==> config.mk <==
export PLATFORM = asap7
export DESIGN_NAME = rx_hex_ctrl
export DESIGN_NICKNAME = d
export VERILOG_FILES = /design/src/rtl/rx_hex_ctrl.sv
export SDC_FILE = /design/constraint.sdc
export NUM_CORES = 1
export LEC_CHECK = 0
export BUFFER_PORTS_ARGS = -buffer_cell BUFx4_ASAP7_75t_R
export CAP_MARGIN = 10
export CORE_UTILIZATION = 48
export CORNER = WC
export DETAILED_ROUTE_END_ITERATION = 10
export GPL_TIMING_DRIVEN = 0
export PLACE_DENSITY_LB_ADDON = 0.25
export SLEW_MARGIN = 25
export SYNTH_ARGS = -nofsm -noshare
export SYNTH_HDL_FRONTEND = slang
export SYNTH_SLANG_ARGS = --single-unit
==> constraint.sdc <==
# times in ps, capacitances in fF
create_clock -name i_clk -period 650 [get_ports i_clk]
set_clock_uncertainty 15 [all_clocks]
set_input_delay 130 -clock i_clk [delete_from_list [all_inputs] [get_ports i_clk]]
set_output_delay 130 -clock i_clk [all_outputs]
set_load 0.5 [all_outputs]
==> src/rtl/rx_hex_ctrl.sv <==
// rx_hex_ctrl: receive-side controller between uart_rx and x7segb.
// Takes each flagged byte, acknowledges it with a one-cycle rdrf_clr pulse,
// shifts ASCII hex digits into an accumulator and commits it to the display
// on carriage return. Frame-errored and illegal bytes bump a saturating counter.
module rx_hex_ctrl #(
    parameter int unsigned DIGITS = 4,
    parameter int unsigned ERR_W  = 8,
    parameter int unsigned RETRY  = 15
) (
    input  logic                  i_clk,
    input  logic                  i_clr,
    input  logic                  i_rdrf,
    input  logic [7:0]            i_rx_data,
    input  logic                  i_fe,
    output logic                  o_rdrf_clr,
    output logic [4*DIGITS-1:0]   o_disp_val,
    output logic                  o_commit,
    output logic [2:0]            o_digit_cnt,
    output logic [ERR_W-1:0]      o_err_cnt
);

    localparam int unsigned AccW   = 4 * DIGITS;
    localparam int unsigned RetryW = (RETRY < 1) ? 1 : $clog2(RETRY + 1);
    localparam logic [7:0]  ChCr   = 8'h0D;
    localparam logic [7:0]  ChLf   = 8'h0A;
    localparam logic [7:0]  ChEsc  = 8'h1B;

    typedef enum logic [1:0] {StIdle, StDecode, StClear, StWait} state_e;

    state_e             r_state,     w_state_d;
    logic [7:0]         r_byte,      w_byte_d;
    logic               r_fe,        w_fe_d;
    logic [AccW-1:0]    r_acc,       w_acc_d;
    logic [AccW-1:0]    r_disp,      w_disp_d;
    logic [2:0]         r_digit_cnt, w_digit_d;
    logic [ERR_W-1:0]   r_err_cnt,   w_err_d;
    logic [RetryW-1:0]  r_retry,     w_retry_d;
    logic               r_rdrf_clr,  w_rdrf_clr_d;
    logic               r_commit,    w_commit_d;

    logic               w_is_hex;
    logic [3:0]         w_nibble;
    logic [ERR_W-1:0]   w_err_inc;
    logic [AccW-1:0]    w_acc_shift;

    // Classify the captured byte as a hex digit and extract its value.
    always_comb begin
        w_is_hex = 1'b0;
        w_nibble = 4'h0;
        if (r_byte >= 8'h30 && r_byte <= 8'h39) begin
            w_is_hex = 1'b1;
            w_nibble = r_byte[3:0];
        end else if ((r_byte >= 8'h41 && r_byte <= 8'h46) ||
                     (r_byte >= 8'h61 && r_byte <= 8'h66)) begin
            w_is_hex = 1'b1;
            w_nibble = r_byte[3:0] + 4'd9;
        end
    end

    // Saturating error increment; shift-in keeps the newest DIGITS nibbles.
    assign w_err_inc   = (r_err_cnt == '1) ? r_err_cnt : r_err_cnt + ERR_W'(1);
    assign w_acc_shift = (r_acc << 4) | AccW'(w_nibble);

    // Next-state and next-register values for the FSM and datapath.
    always_comb begin
        w_state_d    = r_state;
        w_byte_d     = r_byte;
        w_fe_d       = r_fe;
        w_acc_d      = r_acc;
        w_disp_d     = r_disp;
        w_digit_d    = r_digit_cnt;
        w_err_d      = r_err_cnt;
        w_retry_d    = r_retry;
        w_rdrf_clr_d = 1'b0;
        w_commit_d   = 1'b0;
        unique case (r_state)
            StIdle: begin
                if (i_rdrf) begin
                    w_byte_d  = i_rx_data;
                    w_fe_d    = i_fe;
                    w_state_d = StDecode;
                end
            end
            StDecode: begin
                w_state_d    = StClear;
                w_rdrf_clr_d = 1'b1;
                if (r_fe) begin
                    // A frame error outranks whatever the byte looks like.
                    w_err_d = w_err_inc;
                end else if (w_is_hex) begin
                    w_acc_d = w_acc_shift;
                    if (r_digit_cnt < 3'(DIGITS)) begin
                        w_digit_d = r_digit_cnt + 3'd1;
                    end
                end else if (r_byte == ChCr) begin
                    if (r_digit_cnt != 3'd0) begin
                        w_disp_d   = r_acc;
                        w_commit_d = 1'b1;
                        w_acc_d    = '0;
                        w_digit_d  = 3'd0;
                    end
                end else if (r_byte == ChEsc) begin
                    w_acc_d   = '0;
                    w_digit_d = 3'd0;
                end else if (r_byte != ChLf) begin
                    w_err_d = w_err_inc;
                end
            end
            StClear: begin
                w_state_d = StWait;
                w_retry_d = '0;
            end
            StWait: begin
                if (!i_rdrf) begin
                    w_state_d = StIdle;
                end else if (r_retry == RetryW'(RETRY)) begin
                    // uart_rx missed the clear; pulse it again.
                    w_state_d    = StClear;
                    w_rdrf_clr_d = 1'b1;
                end else begin
                    w_retry_d = r_retry + RetryW'(1);
                end
            end
            default: w_state_d = StIdle;
        endcase
    end

    // State and datapath registers with synchronous reset.
    always_ff @(posedge i_clk) begin
        if (i_clr) begin
            r_state     <= StIdle;
            r_byte      <= '0;
            r_fe        <= 1'b0;
            r_acc       <= '0;
            r_disp      <= '0;
            r_digit_cnt <= '0;
            r_err_cnt   <= '0;
            r_retry     <= '0;
            r_rdrf_clr  <= 1'b0;
            r_commit    <= 1'b0;
        end else begin
            r_state     <= w_state_d;
            r_byte      <= w_byte_d;
            r_fe        <= w_fe_d;
            r_acc       <= w_acc_d;
            r_disp      <= w_disp_d;
            r_digit_cnt <= w_digit_d;
            r_err_cnt   <= w_err_d;
            r_retry     <= w_retry_d;
            r_rdrf_clr  <= w_rdrf_clr_d;
            r_commit    <= w_commit_d;
        end
    end

    assign o_rdrf_clr  = r_rdrf_clr;
    assign o_disp_val  = r_disp;
    assign o_commit    = r_commit;
    assign o_digit_cnt = r_digit_cnt;
    assign o_err_cnt   = r_err_cnt;

endmodule

==> asap7_excerpts/config.mk <==
# From asap7/config.mk (excerpt)
# A value set with ?= is a default, which the design's own settings replace.
export DONT_USE_CELLS          = *x1p*_ASAP7* *xp*_ASAP7*
export DONT_USE_CELLS          += SDF* ICG*
export IO_PLACER_H             ?= M4
export IO_PLACER_V             ?= M5
export PLACE_DENSITY ?= 0.60
export MIN_ROUTING_LAYER       ?= M2
export MIN_CLK_ROUTING_LAYER   ?= M4
export MAX_ROUTING_LAYER       ?= M7
==> asap7_excerpts/tech.lef <==
# From asap7/lef/asap7_tech_1x_201209.lef (excerpt)
LAYER M1
  TYPE ROUTING ;
  DIRECTION VERTICAL ;
  PITCH 0.036 ;
  WIDTH 0.018 ;
END M1
LAYER M2
  TYPE ROUTING ;
  DIRECTION HORIZONTAL ;
  WIDTH 0.018 ;
  PITCH 0.045 0.036 ;
END M2
LAYER M3
  TYPE ROUTING ;
  DIRECTION VERTICAL ;
  PITCH 0.036 ;
  WIDTH 0.018 ;
END M3
LAYER M4
  TYPE ROUTING ;
  DIRECTION HORIZONTAL ;
  PITCH 0.048 ;
  WIDTH 0.024 ;
END M4
LAYER M5
  TYPE ROUTING ;
  DIRECTION VERTICAL ;
  PITCH 0.048 ;
  WIDTH 0.024 ;
END M5
LAYER M6
  TYPE ROUTING ;
  DIRECTION HORIZONTAL ;
  PITCH 0.064 ;
  WIDTH 0.032 ;
END M6
LAYER M7
  TYPE ROUTING ;
  DIRECTION VERTICAL ;
  PITCH 0.064 ;
  WIDTH 0.032 ;
  TYPE ROUTING ;
  DIRECTION VERTICAL ;
END M7
# From asap7/lef/asap7sc7p5t_28_R_1x_220121a.lef (excerpt)
SITE asap7sc7p5t
  CLASS CORE ;
  SIZE 0.054 BY 0.270 ;
END asap7sc7p5t
==> asap7_excerpts/setRC.tcl <==
# From asap7/setRC.tcl (excerpt)
# kohm/um and fF/um, for estimates until the routed wires are extracted.
set_layer_rc -layer M2 -resistance 4.62311E-02 -capacitance 1.84542E-01
set_layer_rc -layer M3 -resistance 3.63251E-02 -capacitance 1.53955E-01
set_layer_rc -layer M4 -resistance 2.03083E-02 -capacitance 1.89434E-01
set_layer_rc -layer M5 -resistance 1.93005E-02 -capacitance 1.71593E-01
set_layer_rc -layer M6 -resistance 1.18619E-02 -capacitance 1.76146E-01
set_layer_rc -layer M7 -resistance 1.25311E-02 -capacitance 1.47030E-01
set_wire_rc -signal -resistance 3.23151E-02 -capacitance 1.73323E-01
set_wire_rc -clock -resistance 5.13971E-02 -capacitance 1.44549E-01
==> asap7_excerpts/cells.lib <==
/* Excerpt of the cell library that the flow read, with its values unchanged. It holds, for a
   selection of cell families, the type with the most total area after synthesis of the first run.
   Some cells of the worst setup path after layout of the first run are included. Some of that
   path's arcs have their delay table, in full. All files have the units and conditions of the
   first. Other cells, attributes and tables are omitted. */
/* asap7/lib/NLDM/asap7sc7p5t_INVBUF_RVT_SS_nldm_220122.lib.gz */
library (asap7sc7p5t_INVBUF_RVT_SS_nldm_211120) {
  delay_model : table_lookup;
  capacitive_load_unit (1,ff);
  leakage_power_unit : "1pW";
  time_unit : "1ps";
  voltage_unit : "1V";
  input_threshold_pct_fall : 50;
  input_threshold_pct_rise : 50;
  nom_temperature : 100;
  nom_voltage : 0.63;
  output_threshold_pct_fall : 50;
  output_threshold_pct_rise : 50;
  slew_lower_threshold_pct_fall : 10;
  slew_lower_threshold_pct_rise : 10;
  slew_upper_threshold_pct_fall : 90;
  slew_upper_threshold_pct_rise : 90;
  operating_conditions (PVT_0P63V_100C) {
    process : 1;
    temperature : 100;
    voltage : 0.63;
  }
  lu_table_template (delay_template_7x7_x1) {
    variable_1 : input_net_transition;
    variable_2 : total_output_net_capacitance;
  }
  cell (BUFx2_ASAP7_75t_R) {
    area : 0.0729;
    leakage_power () {
      value : 1885.9;
    }
    pin (Y) {
      direction : output;
      function : "A";
      max_capacitance : 92.16;
    }
    pin (A) {
      direction : input;
      capacitance : 0.5065;
    }
  }
  cell (INVx1_ASAP7_75t_R) {
    area : 0.04374;
    pin (Y) {
      direction : output;
      function : "!A";
      max_capacitance : 46.08;
      timing () {
        related_pin : "A";
        timing_sense : negative_unate;
        timing_type : combinational;
        cell_fall (delay_template_7x7_x1) {
          index_1 ("5, 10, 20, 40, 80, 160, 320");
          index_2 ("0.72, 1.44, 2.88, 5.76, 11.52, 23.04, 46.08");
          values ( \
            "8.10077, 11.6397, 18.61, 32.5206, 60.4052, 116.053, 227.272", \
            "10.0385, 13.475, 20.5114, 34.4091, 62.2385, 117.783, 229.035", \
            "13.3213, 17.2632, 24.2587, 38.2193, 66.037, 121.527, 232.688", \
            "17.9629, 23.5335, 31.9242, 45.8725, 73.6283, 129.002, 240.03", \
            "24.2246, 32.2549, 44.0278, 61.344, 89.3587, 144.255, 254.776", \
            "32.7812, 43.8698, 60.0924, 84.6722, 119.795, 176.055, 286.655", \
            "43.8774, 59.4999, 82.2933, 116.631, 166.354, 236.966, 349.355" \
          );
        }
      }
    }
    pin (A) {
      direction : input;
      capacitance : 0.578766;
    }
  }
}
/* asap7/lib/NLDM/asap7sc7p5t_OA_RVT_SS_nldm_211120.lib.gz */
library (asap7sc7p5t_OA_RVT_SS_nldm_211120) {
  cell (OA211x2_ASAP7_75t_R) {
    area : 0.11664;
    leakage_power () {
      value : 2244.72;
    }
    pin (Y) {
      direction : output;
      function : "(A1 * B * C) + (A2 * B * C)";
      max_capacitance : 92.16;
    }
    pin (A1) {
      direction : input;
      capacitance : 0.452518;
    }
    pin (A2) {
      direction : input;
      capacitance : 0.481403;
    }
    pin (B) {
      direction : input;
      capacitance : 0.364942;
    }
    pin (C) {
      direction : input;
      capacitance : 0.375156;
    }
  }
}
/* asap7/lib/NLDM/asap7sc7p5t_SEQ_RVT_SS_nldm_220123.lib */
library (asap7sc7p5t_SEQ_RVT_SS_nldm_220123) {
  lu_table_template (delay_template_7x7) {
    variable_1 : input_net_transition;
    variable_2 : total_output_net_capacitance;
  }
  cell (DFFHQNx1_ASAP7_75t_R) {
    area : 0.2916;
    leakage_power () {
      value : 3148.24;
    }
    pin (QN) {
      direction : output;
      function : "IQN";
      max_capacitance : 46.08;
      timing () {
        related_pin : "CLK";
        timing_sense : non_unate;
        timing_type : rising_edge;
        cell_fall (delay_template_7x7) {
          index_1 ("5, 10, 20, 40, 80, 160, 320");
          index_2 ("0.72, 1.44, 2.88, 5.76, 11.52, 23.04, 46.08");
          values ( \
            "68.9433, 77.2515, 90.3294, 109.369, 140.568, 197.644, 309.42", \
            "70.7562, 79.0601, 92.1511, 111.196, 142.39, 199.458, 311.233", \
            "74.375, 82.6789, 95.7604, 114.813, 145.952, 203.077, 314.854", \
            "81.2066, 89.5065, 102.591, 121.647, 152.842, 209.916, 321.694", \
            "91.8459, 100.137, 113.216, 132.27, 163.476, 220.554, 332.333", \
            "106.723, 115.02, 128.135, 147.19, 178.431, 235.508, 347.295", \
            "127.73, 135.986, 149.019, 168.13, 199.333, 256.593, 368.331" \
          );
        }
      }
    }
    pin (CLK) {
      direction : input;
      capacitance : 0.446638;
    }
    pin (D) {
      direction : input;
      capacitance : 0.524726;
    }
    ff (IQN,IQNN) {
      clocked_on : "CLK";
      next_state : "!D";
    }
  }
}
/* asap7/lib/NLDM/asap7sc7p5t_SIMPLE_RVT_SS_nldm_211120.lib.gz */
library (asap7sc7p5t_SIMPLE_RVT_SS_nldm_211120) {
  lu_table_template (delay_template_7x7_x1) {
    variable_1 : input_net_transition;
    variable_2 : total_output_net_capacitance;
  }
  cell (AND5x2_ASAP7_75t_R) {
    area : 0.2916;
    pin (Y) {
      direction : output;
      function : "(A * B * C * D * E)";
      max_capacitance : 368.64;
      timing () {
        related_pin : "C";
        timing_sense : positive_unate;
        timing_type : combinational;
        cell_rise (delay_template_7x7_x1) {
          index_1 ("5, 10, 20, 40, 80, 160, 320");
          index_2 ("5.76, 11.52, 23.04, 46.08, 92.16, 184.32, 368.64");
          values ( \
            "70.9554, 91.6468, 129.632, 203.747, 351.38, 646.402, 1236.32", \
            "72.3468, 93.0266, 131.027, 205.138, 352.777, 647.787, 1237.71", \
            "74.7982, 95.4919, 133.48, 207.583, 355.227, 650.216, 1240.16", \
            "79.0701, 99.7352, 137.756, 211.866, 359.515, 654.555, 1244.45", \
            "86.6662, 107.408, 145.431, 219.548, 367.184, 662.217, 1252.13", \
            "98.04, 119.258, 157.772, 232.202, 379.734, 674.775, 1264.7", \
            "113.651, 135.331, 174.222, 248.987, 397.139, 692.167, 1282.02" \
          );
        }
      }
    }
    pin (A) {
      direction : input;
      capacitance : 0.930814;
    }
    pin (B) {
      direction : input;
      capacitance : 0.885103;
    }
    pin (C) {
      direction : input;
      capacitance : 0.912315;
    }
    pin (D) {
      direction : input;
      capacitance : 0.881985;
    }
    pin (E) {
      direction : input;
      capacitance : 0.86807;
    }
  }
}
## Cells and area after synthesis of the first run, for the excerpt's cell types

Instances and area:

| library cell | number | area (µm²) |
|---|---|---|
| DFFHQNx1 | 60 | 17.496 |
| OA211x2 | 28 | 3.266 |
| BUFx2 | 36 | 2.624 |
| INVx1 | 43 | 1.881 |
| AND5x2 | 2 | 0.583 |
| types not in the excerpt (35) | 169 | 19.202 |
| total | 338 | 45.052 |

## Cell delays on the worst setup path of the routed design of the first run

Loads are pin plus wire capacitance. Wire resistance can move a delay away from a plain table lookup.

| launch | value |
|---|---|
| path type | register to register |
| clock arrival at the launching flip-flop | 95.8 ps |

Arc by arc:

| library cell | pins | edge in and out | input wire delay (ps) | input transition (ps) | fanout | load capacitance (fF) | cell delay (ps) |
|---|---|---|---|---|---|---|---|
| DFFHQNx1 | CLK->QN | rise->fall | 0.0 | 52.5 | 7 | 5.02 | 120.0 |
| INVx1 | A->Y | fall->rise | 0.2 | 78.0 | 2 | 2.62 | 46.7 |
| AND5x2 | C->Y | rise->rise | 0.2 | 56.9 | 9 | 6.52 | 84.5 |
| INVx1 | A->Y | rise->fall | 1.2 | 62.3 | 2 | 1.30 | 27.0 |
| AND2x2 | B->Y | fall->fall | 0.1 | 28.3 | 3 | 2.17 | 39.0 |
| OR3x1 | C->Y | fall->fall | 0.3 | 19.9 | 4 | 3.90 | 66.1 |
| BUFx3 | A->Y | fall->fall | 0.5 | 51.9 | 10 | 10.16 | 56.2 |
| OAI22x1 | B1->Y | fall->rise | 1.2 | 44.3 | 1 | 0.62 | 25.8 |

| end of the path | value |
|---|---|
| data arrival time | 564.6 ps |
| required time | 704.8 ps |
| slack | 140.2 ps |

==> results of run 1 <==
-- layout by cell type, fill, tap and decap left out, drive strengths merged, types with 5 or more instances in the layout --
master and instances:
AND2 7, AND3 10, AND4 7, AO21 12, AOI21 5, BUF 102, DFFHQN 60, INV 44
NAND2 29, NOR2 10, OA21 10, OA211 28, OAI22 14, OR3 14, OR4 8
-- worst max-delay path: stages (launching register included) --
cell and delay [ps]:
DFFHQNx1 120, INVx1 47, AND5x2 84, INVx1 27, AND2x2 39, OR3x1 66, BUFx3 56, OAI22x1 26
-- flip-flops by register name, indices dropped and copies added (netlist names) --
| register | cells |
|---|---|
| o_commit | 1 |
| o_digit_cnt | 3 |
| o_disp_val | 16 |
| o_err_cnt | 8 |
| o_rdrf_clr | 1 |
| r_acc | 16 |
| r_byte | 8 |
| r_fe | 1 |
| r_retry | 4 |
| r_state | 2 |
-- cell type report --
cell class                      count  area (um^2)
Fill cell                         505         37.0
Multi-Input combinational cell    188         21.4
Sequential cell                    60         17.5
Buffer                             47         4.26
Timing Repair Buffer               40         4.08
Clock buffer                       15         2.58
Tap cell                           70         2.04
Inverter                           43         1.88
Clock inverter                      1       0.0729
-- cells by family after synthesis --
group / after synthesis / share of synthesized area (%)
DFF: 60 / 38.8
buffers and inverters: 90 / 13.6
xor gates and xnor gates: 2 / 0.712
AOI/OAI and AO/OA: 87 / 24.9
and+or+nand+nor: 99 / 22.0
-- final timing paths --
path | cells past startpoint | endpoint | slack (ps) | from
worst min-delay path | 1 | r_acc[12] | 65 | r_acc[12]
worst max register to register | 7 | r_acc[12] | 140 | r_byte[5]
worst min register to register | 1 | r_acc[12] | 65 | r_acc[12]
worst max-delay path | 7 | r_acc[12] | 140 | r_byte[5]
-- routing by layer --
metal | up-vias | share of wire, % | global-route usage (%)
M1 | 1250 | - | -
M2 | 1619 | 39 | 15.1
M3 | 127 | 50 | 13.9
M4 | 36 | 7.7 | 2.85
M5 | 0 | 3.5 | 2.37
M6 | 0 | 0 | 0
M7 | - | 0 | 0
-- metrics by stage --
| step | std cells | worst slack (ps) |
|---|---|---|
| global route | 464 | 125 |
| detailed placement | 448 | 156 |
| CTS | 464 | 141 |
| finish | 464 | 140 |
| floorplan | 338 | 184 |
| global placement | 448 | 161 |
-- where the power goes --
group | internal [uW] | switching, uW
clock network | 62.6 | 33.1
registers | 88.2 | 2.18
logic | 14.0 | 14.1
==> run summary, run 1 <==
Root Driver = BUFx2
register area share after synthesis = 38.8%
final setup fails = 0
routed length on M2 = 292 um
Syn Std Cell Area = 45.1 um^2
Setup TNS = 0 ps
Tightest Pin Transition = 109 ps
CTS max path bufs = 2
Max rail drop VDD = 1900 uV
Hold Buf Count CTS = 0
via count = 3032
Die Y = 11.7 um
flops & latches, synth = 60
Die X = 11.7 um
DP HPWL = 559 um
RSZ-0062 raised after global routing = false
Synth cell types = 40
CTS tree = done
die area = 137 um^2
fraction of registers with async set/reset = 0%
Critical Path AT = 565 ps
mean post-synth cell area = 0.133 um^2
Clock transition at path regs = 52 ps
post_cts resized = 0
status = finished clean
Clk Latency, worst-skew pair = 96 ps
top cells by area, synth = DFFHQNx1 39%, OA211x2 7.2%, BUFx2 5.8%, NAND2x1 5.6%, OAI22x1 4.5%
worst hold path class = reg2reg
crit start category = flip-flop
Commonest cells post-synth = 60 x DFFHQNx1, 43 x INVx1, 36 x BUFx2
Post-Place Cell Area = 51.2 um^2
global route total overflow = 0
area delta synth->final = 19.5%
Rel. slew slack = 65.9%
PD cells = 3990 nW/um^2
first-pass GRT wire length = 1.26 mm
placer congestion estimate = 0.535
Pins Over Slew Limit = 0
Post-CTS Setup Bufs = 0
WL final = 749 um
Req. time, crit path = 705 ps
initial DRC count = 67
DRT Pass-1 Iters = 3
Yosys warnings = 1
vias in the first global route = 2830
Critical Path Fanout Max = 10
FP Rows = 35
H-tree levels = 3
gr usage total = 7.01%
PortBufs = 40
DRC = 0
Layout Utilization = 59.3%
M3 routed WL = 372 um
Synth top area share = 38.8%
Antenna Nets Post-Route = 0
Final Power = 215 uW
min Tclk post-route = 510 ps
WS Path Type = reg2reg
hold_ws = 64.7 ps
Hold Fails Final Rpt = 0
Sink Count = 60
Yosys top cell by area = DFFHQNx1
Gate Count Post-Synth = 338
Syn Nets = 350
Initial Util = 49.6%
vias per cell = 6.53
core area = 90.8 um^2
Nets = 401
num ports = 41
M4 wire length = 58 um
pin count of the biggest net entering global routing = 12
number of CTS-inserted buffers = 9
Synth Flop Type = DFFHQNx1
# diodes = 0
FMAX = 1960 MHz
top-count cell post-synth = DFFHQNx1
Avg WL per Cell = 1.61 um
final worst-path cycle share = 78.4%
share of cells above drive strength 1 = 43.1%
static leakage = 0.777 uW
final instance area = 53.8 um^2
crit end category = flip-flop
max cap viols = 0
Power figures use the tool's default switching activity.
==> run 2, diff against run 1 <==
==> constraint.sdc (replaced) <==
# times in ps, capacitances in fF
create_clock -name i_clk -period 490 [get_ports i_clk]
set_clock_uncertainty 15 [all_clocks]
set_input_delay 98 -clock i_clk [delete_from_list [all_inputs] [get_ports i_clk]]
set_output_delay 98 -clock i_clk [all_outputs]
set_load 0.5 [all_outputs]
==> run summary, run 2 (synthesized netlist as in run 1, its figures left out) <==
Root Driver = BUFx2 (unchanged)
Pins Over Slew Limit = 0 (unchanged)
vias in the first global route = 2856 (was 2830)
initial DRC count = 66 (was 67)
pin count of the biggest net entering global routing = 12 (unchanged)
placer congestion estimate = 0.535 (unchanged)
final setup margin = 7.38 ps (was 140 ps)
CTS max path bufs = 2 (unchanged)
worst hold path class = in2reg (was reg2reg)
via count = 3069 (was 3032)
final instance area = 54.8 um^2 (was 53.8 um^2)
DRT Pass-1 Iters = 3 (unchanged)
Req. time, crit path = 547 ps (was 705 ps)
family with the most delay on the worst path = simple AND/OR/NAND/NOR gates (unchanged)
placed cell count = 448 (unchanged)
Clk Latency, worst-skew pair = 96 ps (about the same)
Finished Layout Cells = 477 (was 464)
WS Path Type = reg2reg (unchanged)
vias per cell = 6.43 (was 6.53)
min Tclk post-route = 483 ps (was 510 ps)
worst path buffer plus inverter count = 1 (was 3)
CTS tree = done (unchanged)
num ports = 41 (unchanged)
DP HPWL = 559 um (unchanged)
die area = 137 um^2 (unchanged)
Clock transition at path regs = 51 ps (was 52 ps)
Rel. slew slack = 66.6% (was 65.9%)
crit end category = flip-flop (unchanged)
FP Rows = 35 (unchanged)
Critical Path, Cell by Cell = AND4x2 -> NOR3x1 -> BUFx3 -> AOI22x1 -> AO31x2 -> AND5x1 -> AO21x1 (was INVx1 -> AND5x2 -> INVx1 -> AND2x2 -> OR3x1 -> BUFx3 -> OAI22x1)
Tightest Pin Transition = 107 ps (was 109 ps)
Nets = 414 (was 401)
Slowest-stage cell, CP = DFFHQNx1 (unchanged)
global route total overflow = 0 (unchanged)
share of cells above drive strength 1 = 45.5% (was 43.1%)
# diodes = 0 (unchanged)
area delta synth->final = 21.7% (was 19.5%)
Sink Count = 60 (unchanged)
max cap viols = 0 (unchanged)
Antenna Nets Post-Route = 0 (unchanged)
Setup TNS = 0 ps (unchanged)
status = finished clean (unchanged)
PD cells = 5250 nW/um^2 (was 3990 nW/um^2)
DRC = 0 (unchanged)
H-tree levels = 3 (unchanged)
Post-Place Cell Area = 51.2 um^2 (unchanged)
Largest stage delay, worst path = 118 ps (was 120 ps)
Avg WL per Cell = 1.60 um (was 1.61 um)
Hold Fails Final Rpt = 0 (unchanged)
final setup fails = 0 (unchanged)
PortBufs = 40 (unchanged)
number of CTS-inserted buffers = 9 (unchanged)
first-pass GRT wire length = 1.27 mm (was 1.26 mm)
crit start category = flip-flop (unchanged)
Max rail drop VDD = 2520 uV (was 1900 uV)
Hold Buf Count CTS = 0 (unchanged)
static leakage = 0.799 uW (was 0.777 uW)
Critical Path Fanout Max = 7 (was 10)
FMAX = 2070 MHz (was 1960 MHz)
Critical Path AT = 540 ps (was 565 ps)
Post-Place Setup Slack = -3.94 ps (was 156 ps)
most frequent cells in the layout = 60 x DFFHQNx1, 54 x BUFx2, 42 x INVx1 (was 60 x DFFHQNx1, 45 x BUFx2, 43 x INVx1)
most common cell after layout, fill and taps aside = DFFHQNx1 (unchanged)
RSZ-0062 raised after global routing = true (was false)
Die Y = 11.7 um (unchanged)
final worst-path cycle share = 98.5% (was 78.4%)
Initial Util = 49.6% (unchanged)
gr usage total = 7.07% (was 7.01%)
Die X = 11.7 um (unchanged)
core area = 90.8 um^2 (unchanged)
WL final = 764 um (was 749 um)
## run 2: path summary, 6_finish.rpt
kind         slack, ps      start  cells after the start            to
max                  7  r_byte[3]                      7  o_err_cnt[4]
min                 42      i_clr                      3      r_acc[2]
max reg2reg          7  r_byte[3]                      7  o_err_cnt[4]
min reg2reg         65  r_acc[12]                      1     r_acc[12]
## run 2: layer usage
metal / global-route usage (%) / up-vias / wire length [um]
M4: 2.85 / 32 / 56
M2: 15.0 / 1639 / 305
M3: 14.3 / 122 / 376
M1: - / 1276 / -
M6: 0 / 0 / 0
M5: 2.37 / 0 / 27
M7: 0 / - / 0
## run 2: stage by stage
step / power, uW / hold WS, ps / util, %
after global placement: 162 / 64.9 / 56.3
final: 288 / 42.0 / 60.3
after global routing: 295 / 33.7 / 60.3
after CTS: 287 / 51.9 / 59.9
after detailed placement: 163 / 65.2 / 56.3
after floorplan: 156 / 62.7 / -
## run 2: repair_timing
item | in CTS | in global routing
pin swaps | 4 | 9
setup buffers | 7 | 7
endpoints found under the setup margin | 27 | 15
resized for setup | 2 | 2
## run 2: power breakdown
group	total, uW	internal, uW	switching, uW
Clock	127	83.0	44.0
Combinational	41.2	20.3	20.3
Sequential	119	117	2.19
Total	288	220	66.5
## run 2: final cells by class
cell class	count	area (um^2)
Buffer	46	4.05
Clock buffer	15	2.58
Clock inverter	1	0.0729
Fill cell	498	36.0
Inverter	43	1.90
Multi-Input combinational cell	188	21.4
Sequential cell	60	17.5
Tap cell	70	2.04
Timing Repair Buffer	54	5.23
## run 2: worst register-to-register path, stage delays in order (launching register included)
cell and delay, ps:
DFFHQNx1 118, AND4x2 76, NOR3x1 28, BUFx3 34, AOI22x1 32, AO31x2 61
AND5x1 68, AO21x1 27
==> run 3, diff against run 2 <==
--- a/config.mk
+++ b/config.mk
@@ -6,11 +6,9 @@
 export NUM_CORES = 1
 export LEC_CHECK = 0
 export BUFFER_PORTS_ARGS = -buffer_cell BUFx4_ASAP7_75t_R
-export CAP_MARGIN = 10
 export CORE_UTILIZATION = 48
 export CORNER = WC
 export DETAILED_ROUTE_END_ITERATION = 10
-export GPL_TIMING_DRIVEN = 0
 export PLACE_DENSITY_LB_ADDON = 0.25
 export SLEW_MARGIN = 25
 export SYNTH_ARGS = -nofsm -noshare
==> constraint.sdc (replaced) <==
# times in ps, capacitances in fF
create_clock -name i_clk -period 610 [get_ports i_clk]
set_clock_uncertainty 15 [all_clocks]
set_input_delay 122 -clock i_clk [delete_from_list [all_inputs] [get_ports i_clk]]
set_output_delay 122 -clock i_clk [all_outputs]
set_load 0.5 [all_outputs]
==> run summary, run 3 (synthesized netlist as in run 1, its figures left out) <==
status = finished clean (unchanged)
Nets = 356 (was 414)
Req. time, crit path = 661 ps (was 547 ps)
placed cell count = 403 (was 448)
# diodes = 0 (unchanged)
Initial Util = 49.6% (unchanged)
global route total overflow = 0 (unchanged)
WS Path Type = reg2reg (unchanged)
final setup fails = 0 (unchanged)
Clk Latency, worst-skew pair = 96 ps (about the same)
final instance area = 48.8 um^2 (was 54.8 um^2)
num ports = 41 (unchanged)
fillers = 466 (was 498)
most frequent cells in the layout = 60 x DFFHQNx1, 43 x INVx1, 40 x BUFx4 (was 60 x DFFHQNx1, 54 x BUFx2, 42 x INVx1)
static leakage = 0.654 uW (was 0.799 uW)
pin count of the biggest net entering global routing = 33 (was 12)
Critical Path AT = 573 ps (was 540 ps)
clock power share = 36.6% (was 44.2%)
Post-Place Cell Area = 47.1 um^2 (was 51.2 um^2)
CTS tree = done (unchanged)
final worst-path cycle share = 85.5% (was 98.5%)
Sw Share = 26.7% (was 23.1%)
H-tree levels = 3 (unchanged)
Hold Buf Count CTS = 0 (unchanged)
Root Driver = BUFx2 (unchanged)
DRT Pass-1 Iters = 2 (was 3)
M4 wire length = 48 um (was 56 um)
share of cells above drive strength 1 = 35.8% (was 45.5%)
Setup TNS = 0 ps (unchanged)
DP HPWL = 490 um (was 559 um)
Finished Layout Cells = 419 (was 477)
CTS max path bufs = 2 (unchanged)
vias in the first global route = 2680 (was 2856)
Avg WL per Cell = 1.59 um (was 1.60 um)
max cap viols = 0 (unchanged)
P_sw = 51.0 uW (was 66.5 uW)
PortBufs = 40 (unchanged)
Die X = 11.7 um (unchanged)
M3 routed WL = 318 um (was 376 um)
Multi-input gate area = 21.4 um^2 (about the same)
Critical Path Fanout Max = 13 (was 7)
Pins Over Slew Limit = 0 (unchanged)
post_cts resized = 0 (was 2)
Antenna Nets Post-Route = 0 (unchanged)
register area = 17.5 um^2 (unchanged)
area delta synth->final = 8.32% (was 21.7%)
gr usage total = 6.33% (was 7.07%)
via count = 2782 (was 3069)
Rel. slew slack = 30.9% (was 66.6%)
Hold Fails Final Rpt = 0 (unchanged)
Max rail drop VDD = 1700 uV (was 2520 uV)
placer congestion estimate = 0.540 (was 0.535)
RSZ-0062 raised after global routing = false (was true)
number of CTS-inserted buffers = 9 (unchanged)
WL final = 666 um (was 764 um)
Clock transition at path regs = 55 ps (was 51 ps)
Die Y = 11.7 um (unchanged)
Tightest Pin Transition = 221 ps (was 107 ps)
die area = 137 um^2 (unchanged)
most common cell after layout, fill and taps aside = DFFHQNx1 (unchanged)
internal power = 139 uW (was 220 uW)
Post-CTS Setup Bufs = 0 (was 7)
worst hold path class = in2reg (unchanged)
DRC = 0 (unchanged)
routed length on M2 = 275 um (was 305 um)
min Tclk post-route = 522 ps (was 483 ps)
FP Rows = 35 (unchanged)
crit end category = flip-flop (unchanged)
vias per cell = 6.64 (was 6.43)
Gate power share = 11.9% (was 14.3%)
crit start category = flip-flop (unchanged)
initial DRC count = 77 (was 66)
FMAX = 1920 MHz (was 2070 MHz)
PD cells = 3910 nW/um^2 (was 5250 nW/um^2)
Sink Count = 60 (unchanged)
Layout Utilization = 53.7% (was 60.3%)
first-pass GRT wire length = 1.15 mm (was 1.27 mm)
core area = 90.8 um^2 (unchanged)
Reg power frac = 51.6% (was 41.5%)
run 3: worst paths after layout:
path         startpoint        endpoint  slack, ps  depth (start not counted)
min               i_clr  o_digit_cnt[1]         45                          2
max reg2reg   r_byte[1]        r_acc[2]         88                          6
max           r_byte[1]        r_acc[2]         88                          6
min reg2reg    r_acc[9]       r_acc[13]         63                          1
run 3: routing by layer:
| metal | global-route usage [%] | up-vias | part of all wire [%] |
|---|---|---|---|
| M7 | 0 | - | 0 |
| M3 | 12.2 | 114 | 48 |
| M4 | 2.70 | 32 | 7.2 |
| M1 | - | 1160 | - |
| M5 | 2.28 | 0 | 3.5 |
| M2 | 13.8 | 1476 | 41 |
| M6 | 0 | 0 | 0 |
run 3: power groups by stage:
stage	Sequential, uW	Combinational, uW	Clock, uW
CTS	98.4	22.8	70.7
finish	98.4	22.7	69.8
global route	98.8	23.9	74.0
floorplan	100	25.6	0
global placement	102	22.6	0
detailed placement	102	22.7	0
run 3: layout make-up:
cell class                 count  share of cell area (%)
sequential                    60                    35.9
clock buffer                  12                    2.90
clock inverter                 4                   0.657
timing repair buffer          42                    8.66
tap                           70                    4.18
multi-input combinational    188                    43.9
inverter                      43                    3.85
run 3: worst max-delay path, stage by stage, from the launching register on:
cell and delay [ps]:
DFFHQNx1 135, AO21x1 46, AND5x2 80, INVx1 25, AND2x2 37, OR3x1 111
OAI22x1 40
run 3: through the flow:
stage	worst slack, ps	total power, uW	hold WS (ps)
after floorplan	144	126	62.7
after global placement	106	125	65.7
after global routing	71.6	197	37.0
after detailed placement	98.1	125	66.3
final	88.2	191	45.3
after CTS	86.2	192	41.0
